**config.mk**
```make
export PLATFORM = asap7
export DESIGN_NAME = alu_stage
export DESIGN_NICKNAME = d
export VERILOG_FILES = /design/src/rtl/alu_stage_pkg.sv /design/src/rtl/alu_stage_bcd_adjust.sv /design/src/rtl/alu_stage.sv
export SDC_FILE = /design/constraint.sdc
export NUM_CORES = 1
export LEC_CHECK = 0
export ABC_AREA = 1
export BUFFER_PORTS_ARGS = -buffer_cell BUFx2_ASAP7_75t_R
export CAP_MARGIN = 20
export CORE_MARGIN = 1
export CORE_UTILIZATION = 47
export CORNER = TC
export DETAILED_ROUTE_END_ITERATION = 8
export PLACE_DENSITY = 0.81
export SYNTH_ARGS = -nofsm -noshare
export SYNTH_HDL_FRONTEND = slang
export SYNTH_SLANG_ARGS = --single-unit
```
**constraint.sdc**
```tcl
# times in ps, capacitances in fF
create_clock -name clk -period 195 [get_ports clk]
set_input_delay 19.5 -clock clk [delete_from_list [all_inputs] [get_ports clk]]
set_output_delay 19.5 -clock clk [all_outputs]
set_load 2 [all_outputs]
```
**src/rtl/alu_stage_pkg.sv**
```systemverilog
// Shared definitions for alu_stage: ALU control codes, P register bit indices,
// flag-mask positions and FSM state encoding.
package alu_stage_pkg;

  localparam logic [2:0] ALU_ADD = 3'b000;
  localparam logic [2:0] ALU_SR  = 3'b001;
  localparam logic [2:0] ALU_AND = 3'b010;
  localparam logic [2:0] ALU_OR  = 3'b011;
  localparam logic [2:0] ALU_XOR = 3'b100;

  localparam logic [7:0] P_RESET = 8'h24;

  localparam int P_C = 0;
  localparam int P_Z = 1;
  localparam int P_I = 2;
  localparam int P_D = 3;
  localparam int P_B = 4;
  localparam int P_U = 5;
  localparam int P_V = 6;
  localparam int P_N = 7;

  // Positions inside op_flag_mask {N,Z,C,V}
  localparam int M_V = 0;
  localparam int M_C = 1;
  localparam int M_Z = 2;
  localparam int M_N = 3;

  typedef enum logic [1:0] {
    ST_IDLE = 2'd0,
    ST_EXEC = 2'd1,
    ST_DADJ = 2'd2,
    ST_DONE = 2'd3
  } state_e;

  function automatic logic half_carry(input logic [3:0] a, input logic [3:0] b, input logic cin);
    return ({1'b0, a} + {1'b0, b} + {4'b0000, cin}) > 5'd15;
  endfunction

endpackage

```
**src/rtl/alu_stage_bcd_adjust.sv**
```systemverilog
// Combinational decimal correction of a binary ADC/SBC result using the
// binary carry and the low-nibble half-carry.
module bcd_adjust
  import alu_stage_pkg::*;
(
  input  logic [7:0] bin_sum,
  input  logic       carry_in,
  input  logic       half_carry,
  input  logic       sub,
  output logic [7:0] adj_sum,
  output logic       carry_out
);

  logic       lo_fix_s;
  logic       hi_fix_s;
  logic [8:0] lo_adj_s;

  // Nibble corrections; for add the high check sees the low-corrected value
  always_comb begin
    lo_fix_s  = 1'b0;
    hi_fix_s  = 1'b0;
    lo_adj_s  = {1'b0, bin_sum};
    adj_sum   = bin_sum;
    carry_out = carry_in;
    if (sub) begin
      lo_fix_s  = ~half_carry;
      hi_fix_s  = ~carry_in;
      adj_sum   = bin_sum - (lo_fix_s ? 8'h06 : 8'h00) - (hi_fix_s ? 8'h60 : 8'h00);
      carry_out = carry_in;
    end else begin
      lo_fix_s  = half_carry || (bin_sum[3:0] > 4'd9);
      lo_adj_s  = {1'b0, bin_sum} + (lo_fix_s ? 9'h006 : 9'h000);
      hi_fix_s  = carry_in || lo_adj_s[8] || (lo_adj_s[7:4] > 4'd9);
      adj_sum   = lo_adj_s[7:0] + (hi_fix_s ? 8'h60 : 8'h00);
      carry_out = hi_fix_s;
    end
  end

endmodule

```
**src/rtl/alu_stage.sv**
```systemverilog
// Operand staging, sequencing and P-flag update around the 6502 ALU.
// Decimal (BCD) correction is built only when ALU_STAGE_DECIMAL_EN is defined.
module alu_stage
  import alu_stage_pkg::*;
(
  input  logic       clk,
  input  logic       resetn,
  input  logic       op_valid,
  output logic       op_ready,
  input  logic [2:0] op_code,
  input  logic [7:0] op_a,
  input  logic [7:0] op_b,
  input  logic       op_sub,
  input  logic       op_use_carry,
  input  logic       op_cin,
  input  logic       op_cmp,
  input  logic [3:0] op_flag_mask,
  output logic [2:0] alu_control,
  output logic [7:0] alu_AI,
  output logic [7:0] alu_BI,
  output logic       alu_carry_in,
  input  logic [7:0] alu_Y,
  input  logic       alu_carry_out,
  input  logic       alu_overflow,
  output logic       res_valid,
  output logic [7:0] res_data,
  output logic [7:0] p_reg,
  input  logic       p_load,
  input  logic [7:0] p_din
);

  state_e     state_q, state_d;
  logic [2:0] code_q, code_d;
  logic [7:0] a_q, a_d;
  logic [7:0] bi_q, bi_d;
  logic       cin_q, cin_d;
  logic       cmp_q, cmp_d;
  logic [3:0] mask_q, mask_d;
  logic [7:0] bin_q, bin_d;
  logic [7:0] fin_q, fin_d;
  logic       cfin_q, cfin_d;
  logic       ovf_q, ovf_d;
  logic       op_ready_q, op_ready_d;
  logic       res_valid_q, res_valid_d;
  logic [7:0] res_data_q, res_data_d;
  logic [7:0] p_q, p_d;

`ifdef ALU_STAGE_DECIMAL_EN
  logic       sub_q, sub_d;
  logic       hc_q, hc_d;
  logic [7:0] adj_s;
  logic       adj_c_s;

  bcd_adjust u_bcd_adjust (
    .bin_sum    (bin_q),
    .carry_in   (cfin_q),
    .half_carry (hc_q),
    .sub        (sub_q),
    .adj_sum    (adj_s),
    .carry_out  (adj_c_s)
  );
`endif

  // Next-state, operand staging and result capture
  always_comb begin
    state_d    = state_q;
    code_d     = code_q;
    a_d        = a_q;
    bi_d       = bi_q;
    cin_d      = cin_q;
    cmp_d      = cmp_q;
    mask_d     = mask_q;
    bin_d      = bin_q;
    fin_d      = fin_q;
    cfin_d     = cfin_q;
    ovf_d      = ovf_q;
    res_data_d = res_data_q;
`ifdef ALU_STAGE_DECIMAL_EN
    sub_d      = sub_q;
    hc_d       = hc_q;
`endif
    case (state_q)
      ST_IDLE: begin
        if (op_valid) begin
          code_d  = op_code;
          a_d     = op_a;
          bi_d    = op_sub ? ~op_b : op_b;
          cin_d   = op_use_carry ? p_q[P_C] : op_cin;
          cmp_d   = op_cmp;
          mask_d  = op_flag_mask;
`ifdef ALU_STAGE_DECIMAL_EN
          sub_d   = op_sub;
`endif
          state_d = ST_EXEC;
        end else begin
          state_d = ST_IDLE;
        end
      end
      ST_EXEC: begin
        bin_d  = alu_Y;
        fin_d  = alu_Y;
        cfin_d = alu_carry_out;
        ovf_d  = alu_overflow;
`ifdef ALU_STAGE_DECIMAL_EN
        hc_d   = half_carry(a_q[3:0], bi_q[3:0], cin_q);
        if (p_q[P_D] && (code_q == ALU_ADD) && !cmp_q) begin
          state_d = ST_DADJ;
        end else begin
          state_d = ST_DONE;
        end
`else
        state_d = ST_DONE;
`endif
      end
`ifdef ALU_STAGE_DECIMAL_EN
      ST_DADJ: begin
        fin_d   = adj_s;
        cfin_d  = adj_c_s;
        state_d = ST_DONE;
      end
`endif
      ST_DONE: begin
        if (!cmp_q) begin
          res_data_d = fin_q;
        end else begin
          res_data_d = res_data_q;
        end
        state_d = ST_IDLE;
      end
      default: begin
        state_d = ST_IDLE;
      end
    endcase
    op_ready_d  = (state_d == ST_IDLE);
    res_valid_d = (state_d == ST_DONE);
  end

  // Status register: an explicit load beats (and discards) the DONE flag update
  always_comb begin
    p_d = p_q;
    if (p_load) begin
      p_d      = p_din;
      p_d[P_U] = 1'b1;
    end else if (state_q == ST_DONE) begin
      p_d[P_N] = mask_q[M_N] ? bin_q[7]          : p_q[P_N];
      p_d[P_Z] = mask_q[M_Z] ? (bin_q == 8'h00)  : p_q[P_Z];
      p_d[P_C] = mask_q[M_C] ? cfin_q            : p_q[P_C];
      p_d[P_V] = mask_q[M_V] ? ovf_q             : p_q[P_V];
    end else begin
      p_d = p_q;
    end
  end

  // State and datapath registers
  always_ff @(posedge clk or negedge resetn) begin
    if (!resetn) begin
      state_q     <= ST_IDLE;
      code_q      <= ALU_ADD;
      a_q         <= 8'h00;
      bi_q        <= 8'h00;
      cin_q       <= 1'b0;
      cmp_q       <= 1'b0;
      mask_q      <= 4'h0;
      bin_q       <= 8'h00;
      fin_q       <= 8'h00;
      cfin_q      <= 1'b0;
      ovf_q       <= 1'b0;
      op_ready_q  <= 1'b1;
      res_valid_q <= 1'b0;
      res_data_q  <= 8'h00;
      p_q         <= P_RESET;
`ifdef ALU_STAGE_DECIMAL_EN
      sub_q       <= 1'b0;
      hc_q        <= 1'b0;
`endif
    end else begin
      state_q     <= state_d;
      code_q      <= code_d;
      a_q         <= a_d;
      bi_q        <= bi_d;
      cin_q       <= cin_d;
      cmp_q       <= cmp_d;
      mask_q      <= mask_d;
      bin_q       <= bin_d;
      fin_q       <= fin_d;
      cfin_q      <= cfin_d;
      ovf_q       <= ovf_d;
      op_ready_q  <= op_ready_d;
      res_valid_q <= res_valid_d;
      res_data_q  <= res_data_d;
      p_q         <= p_d;
`ifdef ALU_STAGE_DECIMAL_EN
      sub_q       <= sub_d;
      hc_q        <= hc_d;
`endif
    end
  end

  assign op_ready     = op_ready_q;
  assign res_valid    = res_valid_q;
  assign res_data     = res_data_q;
  assign p_reg        = p_q;
  assign alu_control  = code_q;
  assign alu_AI       = a_q;
  assign alu_BI       = bi_q;
  assign alu_carry_in = cin_q;

endmodule

```
==> results.cfg <==
[status]
status = complete, but fails checks
failed_checks = negative setup slack

[setup_path]
arrival_ps = 249
crit_fanout = 9
start_kind = flip-flop
worst-setup-path-type = reg -> reg
end_kind = flip-flop
crit_required_ps = 235

[power]
p_leak_nw = 38.46
fin_total_pwr_mw = 1.659
switching_power_mw = 0.6319
power_frac_comb_pct = 51.8
p_int_mw = 1.027
powerDensity_nw_per_um2 = 29610
swShare_pct = 38.08
peakVddDrop_uv = 6942
seqPwrFrac_pct = 39.3
power_frac_clock_pct = 9.0

[placement]
place_congestion = 0.5303
dpl.hpwl_um = 511.6
placed_cells = 443
placed_cell_area_sq_um = 46.95
port-buffer-count = 84

[global_routing]
grt_remaining_overflow = 0
grt_pass1_vias = 2881
grt_pass1_wl_um = 1268
grt_max_degree = 21
grt_usage_pct = 8.629

[clock_network]
clockBufferDepth = 2
clock_latency_ps = 57
clk_pin_slew_ps = 46
htree_levels = 2
cts_root_buffer = BUFx2
tritoncts = done
clock_sinks = 53
cts_buffers = 5

[cells_and_area]
finish.instance_area_sq_um = 56.05
post-route-util_pct = 74.15
n_antenna_cell = 0
nets = 524
instances_no_fill = 540
syn2layout_area_growth_pct = 54.01
layout-drive-gt1-share_pct = 50.00

[yosys]
synth_common_cells = DFFASRHQNx1 (53), INVx1 (42), NOR2x1 (42)
ys_warn_count = 1
netlist.area_leader.share_pct = 55.21
synth_area_leaders = DFFASRHQNx1 (55%), NOR2x1 (10%), AO21x1 (9.6%), INVx1 (5.0%), NAND2x1 (3.6%)
avgSynthCellArea_sq_um = 0.1504
synthCells = 242
ys_seq_area_share_pct = 55.21
yosysUniqueCellTypes = 21
yosysMostFrequentCell = DFFASRHQNx1
syn-cell-area_sq_um = 36.39
synthArstFlopShare_pct = 100.0
yosysTopAreaCell = DFFASRHQNx1
ys_seq_elements = 53
yosys_most_used_dff = DFFASRHQNx1

[detailed_routing]
drt_iter0_drc = 39
m4RoutedLength_um = 71
wl_m2_um = 252
drc = 0
finalWirelength_um = 808
wl_per_cell_um = 1.496
viasPerCell = 5.339
first_pass_iters = 4
drt.antenna.violating_nets = 0
wl_m3_um = 431
vias = 2883

[die]
die_h_um = 10.80
num_rows = 32
ioPinCount = 87
start_util_pct = 48.15
die_x_um = 10.80
die-area_sq_um = 116.6
fp.coreArea_sq_um = 75.58

[sta]
clock_skew_ps = 6.203
setup_viol = 42
max-slew-margin-rel_pct = 69.52
slew_viol_final = 0
holdWs_ps = 2.225
fin_ws_ps = -13.92
finalCriticalPeriod_ps = 208.9
hold_viol_final = 0
grt_setup_unrepaired = true
max_freq_mhz = 4787
worst_pin_slew_ps = 97.54
period_share_pct = 107.1

[hold_path]
hold_class = in -> reg

[run]
maxCapViolations = 0
==> layout make-up <==
type | instances | area [sq um]
clock buffers | 7 | 0.6124
fillers | 349 | 19.54
tie cells | 54 | 2.362
inverters | 43 | 1.954
multi-input cells | 134 | 14.30
well taps | 64 | 1.866
repair buffers | 184 | 14.78
clock inverters | 1 | 0.07290
flip-flops and latches | 53 | 20.09
==> timing repair <==
| action | 4_1_cts | 5_1_grt |
|---|---|---|
| setup endpoints to repair | 21 | 47 |
| pin swaps | 5 | 6 |
| endpoints found under the hold margin | 60 | 0 |
| hold buffers | 79 | 0 |
| cloned | 2 | 3 |
| setup buffers | 2 | 4 |
| resized for setup | 7 | 30 |
==> power by group through the flow <==
stage	sequential (mW)	clock [mW]	combinational [mW]
finish	0.652	0.149	0.859
detailed placement	0.644	0	0.717
global route	0.661	0.157	0.899
global placement	0.642	0	0.707
floorplan	0.637	0	0.520
CTS	0.634	0.150	0.778
==> critical path, stage by stage (launching register included) <==
cell and delay (ps):
DFFASRHQNx1 75, BUFx3 26, AND3x4 34, BUFx12f 26
NOR2x1 10, AO21x1 17
==> routing by layer <==
metal  up-vias  share of wire [%]  GRT usage (%)
M1        1146                  -              -
M2        1518                 31          16.46
M5           0                6.4          3.667
M3         158                 53          19.11
M6           0                  0              0
M4          61                8.8          2.781
M7           -                  0              0
==> cells in the final DEF (no fill, tap or decap), drive strengths merged <==
cell and n:
BUF 191, TIEHI 54, DFFASRHQN 53, INV 44, NOR2 44, AO21 40, NAND2 15, OA21 10
XOR2 8, AOI21 7, AND2 4, OAI21 3, AND3 1, NAND3 1, OAI22 1
==> metrics by stage <==
step	setup WS [ps]	setup TNS, ps
2_1_floorplan	-16.35	-74.05
3_3_place_gp	5.110	0
3_5_place_dp	0.4773	0
4_1_cts	-10.96	-168.1
5_1_grt	-20.29	-642.6
6_report	-13.92	-349.0
==> path summary, 6_finish.rpt <==
| path | start | to | slack (ps) | cells past startpoint |
|---|---|---|---|---|
| worst max-delay path | res_valid$_DFF_PN0_ | alu_control[1]$_DFFE_PN0P_ | -14 | 5 |
| worst min-delay path | op_valid | op_ready$_DFF_PN1_ | 2 | 4 |
| worst max register to register | res_valid$_DFF_PN0_ | alu_control[1]$_DFFE_PN0P_ | -14 | 5 |
| worst min register to register | p_reg[1]$_DFFE_PN0P_ | p_reg[1]$_DFFE_PN0P_ | 69 | 3 |
| max in group asynchronous | resetn | op_ready$_DFF_PN1_ | 125 | 4 |
| min in group asynchronous | resetn | cfin_q$_DFFE_PN0P_ | 3 | 4 |
==> kinds of logic after synthesis <==
family | Yosys count | share of synthesized area [%]
compound gates | 61 | 16.03
other cells | 1 | 0.1202
flops | 53 | 55.21
simple gates | 64 | 16.39
xor+xnor | 8 | 3.526
buf+inv | 55 | 8.734
Power figures use the tool's default switching activity.
